**src/rtl/pipeline_flow_ctrl.sv**
```systemverilog
// Flow controller for enable-gated fixed-latency pipelines: shared enable, per-stage valid
// tracking, upstream valid/ready, downstream credit counting and a stop/drain/restart FSM.
module pipeline_flow_ctrl #(
    parameter int DEPTH   = 4,
    parameter int CREDITS = 8,
    localparam int CWIDTH = $clog2(CREDITS + 1),
    localparam int IWIDTH = $clog2(DEPTH + 1)
) (
    input  logic              clk,
    input  logic              rst,
    input  logic              i_valid,
    output logic              o_ready,
    output logic              o_en,
    output logic              o_out_valid,
    input  logic              i_credit_ret,
    input  logic              i_stop,
    input  logic              i_start,
    output logic              o_stopped,
    output logic [CWIDTH-1:0] o_credits,
    output logic [IWIDTH-1:0] o_inflight,
    output logic              o_credit_err
);

    typedef enum logic [1:0] {S_RUN, S_DRAIN, S_STOPPED} state_t;

    localparam logic [CWIDTH-1:0] CRED_MAX = CWIDTH'(CREDITS);

    state_t            state_q;
    logic [DEPTH-1:0]  v_q, v_d;
    logic [CWIDTH-1:0] credits_q, credits_d;
    logic              err_q, err_d;
    logic              can_adv, en, accept, out_valid;
    logic [IWIDTH-1:0] inflight;

    always_comb begin
        inflight = '0;
        for (int k = 0; k < DEPTH; k++) begin
            inflight = inflight + IWIDTH'(v_q[k]);
        end
    end

    // Only a valid tail item with no buffer slot stalls the pipeline.
    assign can_adv   = !v_q[DEPTH-1] || (credits_q != '0);
    assign en        = !rst && can_adv && (state_q != S_STOPPED);
    assign accept    = i_valid && en && (state_q == S_RUN);
    assign out_valid = v_q[DEPTH-1] && en;

    assign v_d[0] = en ? accept : v_q[0];
    generate
        for (genvar gi = 1; gi < DEPTH; gi++) begin : g_valid_shift
            assign v_d[gi] = en ? v_q[gi-1] : v_q[gi];
        end
    endgenerate

    // A write and a return in the same cycle cancel, so overflow only arises without a write.
    always_comb begin
        credits_d = credits_q;
        err_d     = err_q;
        case ({i_credit_ret, out_valid})
            2'b10: begin
                if (credits_q == CRED_MAX) begin
                    err_d = 1'b1;
                end else begin
                    credits_d = credits_q + CWIDTH'(1);
                end
            end
            2'b01:   credits_d = credits_q - CWIDTH'(1);
            default: credits_d = credits_q;
        endcase
    end

    always_ff @(posedge clk) begin
        if (rst) begin
            state_q   <= S_RUN;
            v_q       <= '0;
            credits_q <= CRED_MAX;
            err_q     <= 1'b0;
        end else begin
            v_q       <= v_d;
            credits_q <= credits_d;
            err_q     <= err_d;
            case (state_q)
                S_RUN: begin
                    if (i_stop) state_q <= S_DRAIN;
                end
                S_DRAIN: begin
                    if ((inflight == '0) || ((inflight == IWIDTH'(1)) && out_valid)) begin
                        state_q <= S_STOPPED;
                    end
                end
                S_STOPPED: begin
                    if (i_start && !i_stop) state_q <= S_RUN;
                end
                default: state_q <= S_RUN;
            endcase
        end
    end

    assign o_en         = en;
    assign o_ready      = en && (state_q == S_RUN);
    assign o_out_valid  = out_valid;
    assign o_stopped    = !rst && (state_q == S_STOPPED);
    assign o_credits    = credits_q;
    assign o_inflight   = rst ? '0 : inflight;
    assign o_credit_err = err_q;

endmodule

```
**config.mk**
```make
export PLATFORM = asap7
export DESIGN_NAME = pipeline_flow_ctrl
export DESIGN_NICKNAME = d
export VERILOG_FILES = /design/src/rtl/pipeline_flow_ctrl.sv
export SDC_FILE = /design/constraint.sdc
export NUM_CORES = 1
export LEC_CHECK = 0
export ABC_AREA = 1
export BUFFER_PORTS_ARGS = -buffer_cell BUFx2_ASAP7_75t_R
export CELL_PAD_IN_SITES_DETAIL_PLACEMENT = 0
export CELL_PAD_IN_SITES_GLOBAL_PLACEMENT = 1
export CORE_ASPECT_RATIO = 0.7
export CORE_UTILIZATION = 40
export CORNER = TC
export CTS_CLUSTER_SIZE = 20
export DETAILED_ROUTE_END_ITERATION = 6
export GPL_ROUTABILITY_DRIVEN = 0
export PLACE_DENSITY = 0.88
export SLEW_MARGIN = 20
export SYNTH_ARGS = -nofsm -noshare
export SYNTH_HDL_FRONTEND = slang
export SYNTH_SLANG_ARGS = --single-unit
```
**constraint.sdc**
```tcl
# times in ps, capacitances in fF
create_clock -name clk -period 510 [get_ports clk]
set_input_delay 127.5 -clock clk [delete_from_list [all_inputs] [get_ports clk]]
set_output_delay 127.5 -clock clk [all_outputs]
set_load 1 [all_outputs]
```
# Yosys cells after proc, flatten, opt, wreduce, memory -nomap -nowiden
# Cells that the tools add are included.
# W data, S select, Z words.
[word_totals]
out_inout_bits = 12
inputBits = 6
elab_cells = 48
register_bits = 11
[classes]
n_mux = 7
n_reduce_logical = 21
add_sub_neg = 5
n_eq_ne = 11
[ops]
columns = ["cell", "count"]
rows = [
  ["$ne A2 B2 Y1 const B", 5],
  ["$logic_and A1 B1 Y1", 9],
  ["$pmux W4 S2", 1],
  ["$mux W2", 3],
  ["$pmux W2 S3", 1],
  ["$add A4 B1 Y4 const B", 1],
  ["$eq A2 B1 Y1 const B", 2],
  ["$eq A2 B2 Y1 const B", 2],
  ["$eq A4 B4 Y1 const B", 1],
  ["$mux W4", 1],
  ["$reduce_and A2 Y1", 2],
  ["$reduce_bool A4 Y1", 1],
  ["$sub A4 B1 Y4 const B", 1],
  ["$add A2 B1 Y3", 1],
  ["$add A3 B1 Y3", 1],
  ["$eq A3 B1 Y1 const B", 1],
  ["$logic_not A1 Y1", 3],
  ["$logic_not A3 Y1", 1],
  ["$mux W3", 1],
  ["$reduce_and A3 Y1", 1],
  ["$add A1 B1 Y2", 1],
  ["$logic_not A2 Y1", 1],
  ["$logic_or A1 B1 Y1", 2],
  ["$reduce_bool A2 Y1", 1],
]

# Depth between registers and ports, before layout
# Gate-level depths: netlist of run 1.
[logic_depth]
word_depth = 9
ltp_mapped = 11
mapped_depth_nobuf = 10

# Worst setup path before layout of run 1
# OpenSTA, ideal clock, no wires.
[synth_path]
kind = "input port to output port"
from = "in rst"
to = "out o_en"
path_stages = 5
t_arrival_ps = 238.9
required_ps = 382.5
n_path_buf = 1
setup_slack_ps = 143.6
cell_sequence = "BUFx6f > INVx3 > OAI21x1 > AO21x1 > INVx1"
[synth_via]
elab_chain_len = 3
[synth_rtl]
columns = ["item", "line", "text"]
rows = [
  ["start, declared", "10", "input logic rst,"],
  ["$logic_not A1 Y1", "44", "assign en = !rst && can_adv && (state_q != S_STOPPED);"],
  ["$logic_and A1 B1 Y1 (2 in a row)", "44", ""],
  ["end, declared", "13", "output logic o_en,"],
]
# No other way between the ends.

# Worst setup path in the final report of run 1
# Same ends and word-level chain as after synthesis.

==> results of run 1 <==
## sequential cells by signal (all words and copies together), names as in the netlist
register      flops
o_credit_err      1
o_credits         4
state_q           2
v_q               4
## kinds of logic after synthesis
family,Yosys count,share of synthesized area (%)
and+or+nand+nor,38,35.8
AOI/OAI and AO/OA,23,21.8
buffers and inverters,22,10.3
DFF,11,28.4
adders and majority gates,2,3.62
## stage by stage
step           cells  util, %  instance area, um^2  hold WS [ps]
2_1_floorplan     96        -                 11.3          69.2
3_3_place_gp     143     48.5                 13.2          67.1
3_5_place_dp     143     48.5                 13.2          67.6
4_1_cts          147     49.6                 13.5          67.4
5_1_grt          147     49.6                 13.5          69.6
6_report         147     49.6                 13.5          67.6
## power by group
part	leakage [nW]	switching [W]	total, W	internal, W
combinational	8.09	0.0000228	0.0000397	0.0000169
clock	0.273	0.00000856	0.0000165	0.00000794
sequential	2.47	0.00000457	0.0000360	0.0000314
total	10.8	0.0000359	0.0000922	0.0000563
## cells in the final DEF, fill, tap and decap left out, types with 2 or more instances in the layout
cell type / n
BUFx2: 21
INVx1: 17
NAND2x1: 13
DFFHQNx1: 11
OAI21x1: 8
OA21x2: 7
NOR2x1: 6
AO21x1: 4
AND3x1: 4
AND2x2: 4
AOI21x1: 4
OR3x1: 3
NAND2x2: 3
INVx3: 2
FAx1: 2
## final cells by class
class | count | area share (%)
repair buffers | 17 | 9.16
clock buffers | 4 | 2.16
multi-input cells | 63 | 51.1
well taps | 32 | 6.90
inverters | 20 | 7.00
flip-flops and latches | 11 | 23.7
## tightest hold or removal path: cells and delay by family (launching register included)
family	cells	cell delay (ps)
AOI/OAI and AO/OA	1	23
buffers and inverters	1	10
DFF	1	50
## routing by layer
metal | routed length, um | global-route usage, % | share of wire (%)
M2 | 75 | 10.7 | 44
M3 | 67 | 7.65 | 39
M4 | 21 | 3.30 | 12
M5 | 7 | 1.40 | 4.1
M6 | 0 | 0 | 0
M7 | 0 | 0 | 0
## path summary, 6_finish.rpt
kind         cells after the start           end
min                              2  o_credit_err
min reg2reg                      2  o_credit_err
max                              6          o_en
max reg2reg                     10  o_credits[2]
==> flow_metrics.py, run 1 <==
metrics = {
    "run_status": {
        "outcome": "finished clean",
    },
    "synth": {
        "post-synth-top-area-fraction_pct": 28.4,
        "synth.cell_area_um2": 11.3,
        "ys_async_sr_fraction_pct": 0,
        "synth_seq_cells": 11,
        "syn_nets": 104,
        "synth_ff_type": "DFFHQNx1",
        "avgSynthCellArea_um2": 0.118,
        "ys.warnings.count": 1,
        "seq_area_frac_synth_pct": 28.4,
        "synth_top_area_cells": "DFFHQNx1 (28%), NAND2x1 (10%), OAI21x1 (8.3%)",
        "library_cell_with_the_highest_instance_count_after_synthesis": "INVx1",
        "synth.lib_cells_used.distinct": 22,
        "synthDominantAreaCellType": "DFFHQNx1",
        "netlist_top_cells_count": "INVx1 (17), NAND2x1 (13), DFFHQNx1 (11), OAI21x1 (8), OA21x2 (7)",
        "post_synth_inst_count": 96,
    },
    "critical_path": {
        "crit_family": "buffers and inverters",
        "critical_path_peak_fanout": 12,
        "timing.reg2reg.setup_slack_ps": 206,
        "cpMostUsedCell": "BUFx2",
        "critical_path_class": "in -> out",
        "critical_path_buf_inv_count": 4,
        "critPathCaptureType": "primary output",
        "series_of_cell_instances_along_the_critical_path": "BUFx2 > INVx3 > OAI21x1 > AO21x1 > INVx1 > BUFx2",
        "critical_path_startpoint_category": "input pin",
        "worst-endpoint-arrival_ps": 304,
        "regToRegStartpoint": "state_q[0]",
        "worstSetupStartpoint": "rst",
        "timing.critical_path.slowest_cell_delay_ps": 45,
        "critical-path-slowest-cell": "AO21x1",
        "worst_ep_required_time_ps": 383,
    },
    "grt": {
        "first_global_vias": 788,
        "grt_use_total_pct": 4.65,
        "grt_first_pass_wirelength_um": 316,
        "globalRouteOverflowTotal": 0,
        "maximum_number_of_pins_on_one_net_before_global_route_repair": 13,
    },
    "timing": {
        "max_slew.worst_pin.slew_ps": 67.1,
        "worst_clock_skew_ps": 2.51,
        "final_critical_path_setup_slack_ps": 78.1,
        "timing.slew.headroom_pct": 79.0,
        "period_minus_slack_ps": 432,
        "max_freq_ghz": 2.32,
        "rsz0062_at_grt": "no",
        "max_slew_vio_count": 0,
        "finalSetupViolations": 0,
        "finalHoldViolations": 0,
        "min_period_over_period_pct": 84.7,
        "total_negative_setup_slack_ps": 0,
    },
    "die": {
        "dieWidth_um": 8.35,
        "pin_count": 18,
        "design.die.area_um2": 53.8,
        "core_um2": 27.3,
        "dieHeight_um": 6.44,
        "core.rowCount": 16,
        "initial_core_util_pct": 41.3,
    },
    "routing": {
        "drt.antenna.violating_nets": 0,
        "drt_first_iter_violations": 2,
        "drc_errors": 0,
        "drt_pass1_iterations": 2,
        "via_density": 5.08,
        "postRouteWirelength_um": 171,
        "post_drt_wl_per_cell_um": 1.16,
        "dr_total_vias": 747,
    },
    "hold_path": {
        "type_of_the_tightest_min_delay_check": "reg -> reg",
        "hold_path_origin": "o_credit_err",
    },
    "placed_design": {
        "place_hpwl_um": 154,
        "io_buffers": 17,
        "preCtsSetupSlack_ps": 77.2,
    },
    "clock_tree": {
        "cts-root-buf": "BUFx2",
        "clock_tree_from_tritoncts": "done",
        "clk_path_buf_depth": 2,
        "post-cts-setup-buffer-count": 0,
        "cts_inserted_buffers": 3,
        "cts_hold_buffers": 0,
        "htree_levels": 1,
        "clk-insertion-delay-late_ps": 40,
        "postCtsResizedCells": 0,
        "tritoncts_num_sinks": 11,
        "clk_pin_slew_worst_paths_ps": 21,
    },
    "final_layout": {
        "multi_input_area_um2": 6.91,
        "layout-drive-gt1-share_pct": 36.5,
        "n_antenna_cell": 0,
        "area_delta_synth_final_pct": 19.9,
        "nFillCells": 159,
        "nets": 124,
        "layout.area.seq_um2": 3.21,
    },
    "power": {
        "powerDensity_nw_per_um2": 6810,
        "post-layout-total-power_w": 0.0000922,
        "vdd_drop_max_uv": 1120,
        "static-leakage-power_nw": 10.8,
    },
    "job": {
        "cap_viol_max_count": 0,
    },
}
Note: power is estimated with default switching activity, not from simulation.
==> run 2: changes to the inputs <==
--- a/config.mk
+++ b/config.mk
@@ -5,7 +5,7 @@
 export SDC_FILE = /design/constraint.sdc
 export NUM_CORES = 1
 export LEC_CHECK = 0
-export ABC_AREA = 1
+export ABC_AREA = 0
 export BUFFER_PORTS_ARGS = -buffer_cell BUFx2_ASAP7_75t_R
 export CELL_PAD_IN_SITES_DETAIL_PLACEMENT = 0
 export CELL_PAD_IN_SITES_GLOBAL_PLACEMENT = 1
==> constraint.sdc (replaced) <==
# times in ps, capacitances in fF
create_clock -name clk -period 410 [get_ports clk]
set_input_delay 102.5 -clock clk [delete_from_list [all_inputs] [get_ports clk]]
set_output_delay 102.5 -clock clk [all_outputs]
set_load 1 [all_outputs]
==> run 2 against run 1 <==
Compared with the run above:
- flip-flop and latch count is the same
- worst setup slack worse by 57 ps
- total power is 36% higher
- routed wire length is 12% higher
- highest routed layer unchanged
==> flow_metrics.py, run 2 <==
metrics = {
    "critical_path": {
        "worst-r2r-cell-count": 9,
        "worst-endpoint-arrival_ps": 286,
        "worst_ep_required_time_ps": 308,
        "critical_path_startpoint_category": "flip-flop",
        "critPathCaptureType": "primary output",
        "critical_path_class": "reg -> out",
        "regToRegStartpoint": "state_q[1]",
        "worstReg2RegEnd": "o_credits[2]",
        "critical_path_peak_fanout": 4,
        "timing.reg2reg.setup_slack_ps": 90,
    },
    "timing": {
        "worst_clock_skew_ps": 3.00,
        "max_slew_vio_count": 0,
        "finalHoldViolations": 0,
        "period_minus_slack_ps": 389,
        "total_negative_setup_slack_ps": 0,
        "timing.slew.headroom_pct": 72.6,
        "max_freq_ghz": 2.57,
        "finalSetupViolations": 0,
        "max_slew.worst_pin.slew_ps": 87.6,
        "rsz0062_at_grt": "no",
        "min_period_over_period_pct": 94.8,
    },
    "routing": {
        "drt_first_iter_violations": 4,
        "drt_pass1_iterations": 4,
        "wl_m4_um": 17,
        "wl_m3_um": 85,
        "via_density": 5.94,
        "dr_total_vias": 808,
        "postRouteWirelength_um": 192,
        "m2_length_um": 84,
        "drt.antenna.violating_nets": 0,
        "post_drt_wl_per_cell_um": 1.41,
        "drc_errors": 0,
    },
    "hold_path": {
        "hold_path_origin": "o_credit_err",
        "worst_hold_endpoint": "o_credit_err",
        "hold_depth": 2,
        "type_of_the_tightest_min_delay_check": "reg -> reg",
    },
    "die": {
        "core_um2": 24.7,
        "dieHeight_um": 6.30,
        "pin_count": 18,
        "initial_core_util_pct": 42.8,
        "core.rowCount": 15,
        "dieWidth_um": 8.14,
        "design.die.area_um2": 51.3,
    },
    "final_layout": {
        "nets": 115,
        "post-route-cell-area_um2": 12.9,
        "layout-drive-gt1-share_pct": 49.1,
        "layout.cells.most_common": "BUFx2",
        "area_delta_synth_final_pct": 22.1,
        "nFillCells": 153,
        "most-common-layout-cells": "BUFx2 (21), INVx1 (15), DFFHQNx1 (11)",
        "n_antenna_cell": 0,
    },
    "power": {
        "powerDensity_nw_per_um2": 9740,
        "vdd_drop_max_uv": 1630,
        "static-leakage-power_nw": 11.5,
    },
    "synth": {
        "post-synth-top-area-fraction_pct": 30.3,
        "syn_nets": 94,
        "synthDominantAreaCellType": "DFFHQNx1",
        "ys_async_sr_fraction_pct": 0,
        "seq_area_frac_synth_pct": 30.3,
        "synth_ff_type": "DFFHQNx1",
        "synth_seq_cells": 11,
        "synth.cell_area_um2": 10.6,
        "synth_top_area_cells": "DFFHQNx1 (30%), AND2x2 (8.3%), INVx1 (6.2%)",
        "netlist_top_cells_count": "INVx1 (15), DFFHQNx1 (11), AND2x2 (10), AND3x1 (7), OA21x2 (6)",
        "post_synth_inst_count": 86,
        "avgSynthCellArea_um2": 0.123,
        "library_cell_with_the_highest_instance_count_after_synthesis": "INVx1",
        "synth.lib_cells_used.distinct": 25,
        "ys.warnings.count": 1,
    },
    "clock_tree": {
        "clk_pin_slew_worst_paths_ps": 23,
        "cts_inserted_buffers": 3,
        "cts-root-buf": "BUFx2",
        "cts_hold_buffers": 0,
        "postCtsResizedCells": 0,
        "htree_levels": 1,
        "post-cts-setup-buffer-count": 0,
        "tritoncts_num_sinks": 11,
        "clk-insertion-delay-late_ps": 41,
        "clk_path_buf_depth": 2,
        "clock_tree_from_tritoncts": "done",
    },
    "job": {
        "cap_viol_max_count": 0,
    },
    "run_status": {
        "outcome": "finished clean",
    },
    "grt": {
        "globalRouteOverflowTotal": 0,
        "grt_use_total_pct": 5.00,
        "maximum_number_of_pins_on_one_net_before_global_route_repair": 15,
        "first_global_vias": 736,
        "grt_first_pass_wirelength_um": 329,
    },
    "placed_design": {
        "detailed_place.area_um2": 12.6,
        "place_hpwl_um": 153,
        "io_buffers": 17,
    },
}
-- run 2: changes by cell type in the layout (fill, tap and decap cells not counted), sizes merged, moves of 3 or more --
cell | previous run | this run
AOI21 | 4 | 1
NAND2 | 16 | 4
OA211 | 0 | 3
INV | 20 | 15
OAI21 | 8 | 0
AND3 | 4 | 9
NOR2 | 7 | 4
AO21 | 4 | 1
AND2 | 4 | 10
-- run 2: area by class of cell --
class,count,area [um^2],area share (%)
tap,30,0.875,6.78
sequential,11,3.21,24.9
inverter,15,0.656,5.08
clock buffer,4,0.292,2.26
multi-input combinational,59,6.63,51.4
timing repair buffer,17,1.24,9.60
-- run 2: per-stage QoR --
step           cells  utilization, %   power, W  hold slack [ps]  setup WS, ps
2_1_floorplan     86               -  0.0000946             69.5          88.7
3_3_place_gp     132            51.0   0.000105             67.7          45.5
3_5_place_dp     132            51.0   0.000106             68.1          40.8
4_1_cts          136            52.2   0.000127             68.1          20.8
5_1_grt          136            52.2   0.000131             71.3          8.75
6_report         136            52.2   0.000126             67.9          21.2
-- run 2: cells by family (layout without fill, tap and decap cells) --
kind of cell	count (synthesis)	after routing	share of synthesized area, %
and+or+nand+nor	37	37	34.1
buffers and inverters	16	36	6.90
DFF	11	11	30.3
xor gates and xnor gates	3	3	4.55
adders and majority gates	2	2	3.86
AOI/OAI and AO/OA	17	17	20.3
-- run 2: power by group --
group | internal (W) | total, W | switching (W)
clock | 0.00000988 | 0.0000209 | 0.0000110
sequential | 0.0000414 | 0.0000478 | 0.00000648
combinational | 0.0000298 | 0.0000570 | 0.0000271
total | 0.0000811 | 0.000126 | 0.0000446
-- run 2: worst max-delay path, cell delays in order, from the launching register on --
cell	delay, ps
DFFHQNx1	69
FAx1	70
AND2x2	34
XOR2x2	34
AND2x2	19
BUFx2	18
-- run 2: worst max path at each step --
stage / startpoint / end / slack [ps] / cells past startpoint
2_1_floorplan: rst / o_credits[2] / 89 / 9
3_3_place_gp: rst / o_credits[2] / 46 / 10
3_5_place_dp: rst / o_credits[2] / 41 / 10
4_1_cts: v_q[1] / o_inflight[1] / 21 / 5
5_1_grt: v_q[1] / o_inflight[1] / 9 / 5
6_report: v_q[1] / o_inflight[1] / 21 / 5
-- run 2: layer usage --
layer	part of all wire, %	vias to the layer above	track usage [%]
M7	0	-	0
M6	0	0	0
M5	2.1	0	1.26
M4	8.9	10	2.96
M3	44	47	9.17
M2	44	425	11.2
M1	-	326	-
==> run 3: changes to the inputs <==
--- a/config.mk
+++ b/config.mk
@@ -10,12 +10,13 @@
 export CELL_PAD_IN_SITES_DETAIL_PLACEMENT = 0
 export CELL_PAD_IN_SITES_GLOBAL_PLACEMENT = 1
 export CORE_ASPECT_RATIO = 0.7
+export CORE_MARGIN = 0.5
 export CORE_UTILIZATION = 40
 export CORNER = TC
 export CTS_CLUSTER_SIZE = 20
 export DETAILED_ROUTE_END_ITERATION = 6
 export GPL_ROUTABILITY_DRIVEN = 0
-export PLACE_DENSITY = 0.88
+export PLACE_DENSITY = 0.75
 export SLEW_MARGIN = 20
 export SYNTH_ARGS = -nofsm -noshare
 export SYNTH_HDL_FRONTEND = slang
==> run 3 against run 2 <==
Compared with the run above:
- register-to-register slack better by 4 ps
- flip-flop and latch count stayed put
- global-route usage is 1.6 points higher
- first-iteration DRC count grew to 6.3 times the previous value
- utilization is 0.35 points higher
==> flow_metrics.py, run 3 (synthesized netlist as in run 2, its figures left out) <==
metrics = {
    "critical_path": {
        "cpMostUsedCell": "AND2x2",
        "worst_ep_required_time_ps": 308,
        "crit_family": "adder cells",
        "worst-endpoint-arrival_ps": 283,
        "series_of_cell_instances_along_the_critical_path": "FAx1 > AND2x2 > XOR2x2 > AND2x2 > BUFx2",
        "critical_path_peak_fanout": 4,
        "critPathCaptureType": "primary output",
        "timing.critical_path.slowest_cell_delay_ps": 70,
        "critical_path_class": "reg -> out",
        "critical_path_startpoint_category": "flip-flop",
        "critical-path-slowest-cell": "FAx1",
        "critical_path_buf_inv_count": 1,
    },
    "final_layout": {
        "most-common-layout-cells": "BUFx2 (21), INVx1 (15), DFFHQNx1 (11)",
        "nets": 116,
        "n_antenna_cell": 0,
        "nFillCells": 138,
        "post-route-cell-area_um2": 13.0,
        "layout.area.seq_um2": 3.21,
        "multi_input_area_um2": 6.63,
        "layout.cells.most_common": "BUFx2",
        "layout-drive-gt1-share_pct": 49.5,
        "area_delta_synth_final_pct": 22.9,
    },
    "die": {
        "core.rowCount": 15,
        "design.die.area_um2": 37.9,
        "pin_count": 18,
        "dieHeight_um": 5.30,
        "initial_core_util_pct": 42.8,
        "core_um2": 24.7,
        "dieWidth_um": 7.14,
    },
    "routing": {
        "post_drt_wl_per_cell_um": 1.27,
        "postRouteWirelength_um": 174,
        "via_density": 5.53,
        "wl_m3_um": 68,
        "m2_length_um": 89,
        "drt_pass1_iterations": 2,
        "drt.antenna.violating_nets": 0,
        "wl_m4_um": 12,
        "drt_first_iter_violations": 25,
        "drc_errors": 0,
        "dr_total_vias": 757,
        "highest_layer": "M5",
    },
    "job": {
        "cap_viol_max_count": 0,
    },
    "power": {
        "static-leakage-power_nw": 11.6,
        "vdd_drop_max_uv": 1540,
        "powerDensity_nw_per_um2": 9620,
    },
    "clock_tree": {
        "clk-insertion-delay-late_ps": 40,
        "htree_levels": 1,
        "cts_hold_buffers": 0,
        "post-cts-setup-buffer-count": 0,
        "clock_tree_from_tritoncts": "done",
        "clk_path_buf_depth": 2,
        "clk_pin_slew_worst_paths_ps": 21,
        "postCtsResizedCells": 0,
        "tritoncts_num_sinks": 11,
        "cts-root-buf": "BUFx2",
        "cts_inserted_buffers": 3,
    },
    "grt": {
        "first_global_vias": 744,
        "grt_first_pass_wirelength_um": 303,
        "globalRouteOverflowTotal": 0,
        "maximum_number_of_pins_on_one_net_before_global_route_repair": 10,
        "grt_use_total_pct": 6.56,
    },
    "timing": {
        "max_slew_vio_count": 0,
        "max_slew.worst_pin.slew_ps": 62.0,
        "finalSetupViolations": 0,
        "period_minus_slack_ps": 386,
        "timing.slew.headroom_pct": 80.6,
        "rsz0062_at_grt": "no",
        "max_freq_ghz": 2.59,
        "total_negative_setup_slack_ps": 0,
        "worst_clock_skew_ps": 3.09,
        "min_period_over_period_pct": 94.0,
        "finalHoldViolations": 0,
    },
    "placed_design": {
        "detailed_place.area_um2": 12.7,
        "place_hpwl_um": 143,
        "io_buffers": 17,
    },
    "run_status": {
        "outcome": "finished clean",
    },
    "hold_path": {
        "type_of_the_tightest_min_delay_check": "reg -> reg",
    },
}
## run 3: through the flow
| stage | hold WS (ps) | util, % | total power, W | std cells | worst slack [ps] |
|---|---|---|---|---|---|
| floorplan | 69.5 | - | 0.0000946 | 86 | 88.7 |
| global placement | 67.3 | 51.4 | 0.000106 | 133 | 46.8 |
| detailed placement | 67.9 | 51.4 | 0.000106 | 133 | 41.6 |
| CTS | 68.1 | 52.6 | 0.000126 | 137 | 23.5 |
| global route | 72.2 | 52.6 | 0.000130 | 137 | 13.3 |
| finish | 68.4 | 52.6 | 0.000125 | 137 | 24.4 |
## run 3: final timing paths
| kind | start | end | slack [ps] | cells past startpoint |
|---|---|---|---|---|
| worst min register to register | o_credit_err | o_credit_err | 68 | 2 |
| worst max register to register | state_q[1] | o_credits[2] | 94 | 9 |
| worst min-delay path | o_credit_err | o_credit_err | 68 | 2 |
| worst max-delay path | v_q[1] | o_inflight[1] | 24 | 5 |
## run 3: worst register-to-register path: cells and delay by family, from the launching register on
| family | cells | stage delay [ps] |
|---|---|---|
| AND/OR/NAND/NOR | 3 | 71 |
| AO/OA/AOI/OAI | 2 | 72 |
| XOR/XNOR | 1 | 29 |
| flip-flops | 1 | 64 |
| adder cells (fa/ha/maj) | 1 | 26 |
| buffers and inverters | 2 | 43 |
## run 3: per-layer routing
metal	global-route usage, %	vias to the layer above
M7	0	-
M6	0	0
M5	1.83	0
M4	3.50	10
M3	10.0	31
M2	17.2	388
M1	-	328
## run 3: power by group
part	leakage (nW)	internal, W	switching [W]
Sequential	2.46	0.0000414	0.00000629
Clock	0.273	0.00000988	0.0000104
Combinational	8.91	0.0000300	0.0000269
## run 3: final cells by class
| cell class | instances | area share [%] |
|---|---|---|
| well taps | 30 | 6.73 |
| inverters | 15 | 5.05 |
| multi-input cells | 59 | 51.1 |
| flip-flops and latches | 11 | 24.7 |
| clock buffers | 4 | 2.24 |
| repair buffers | 18 | 10.2 |
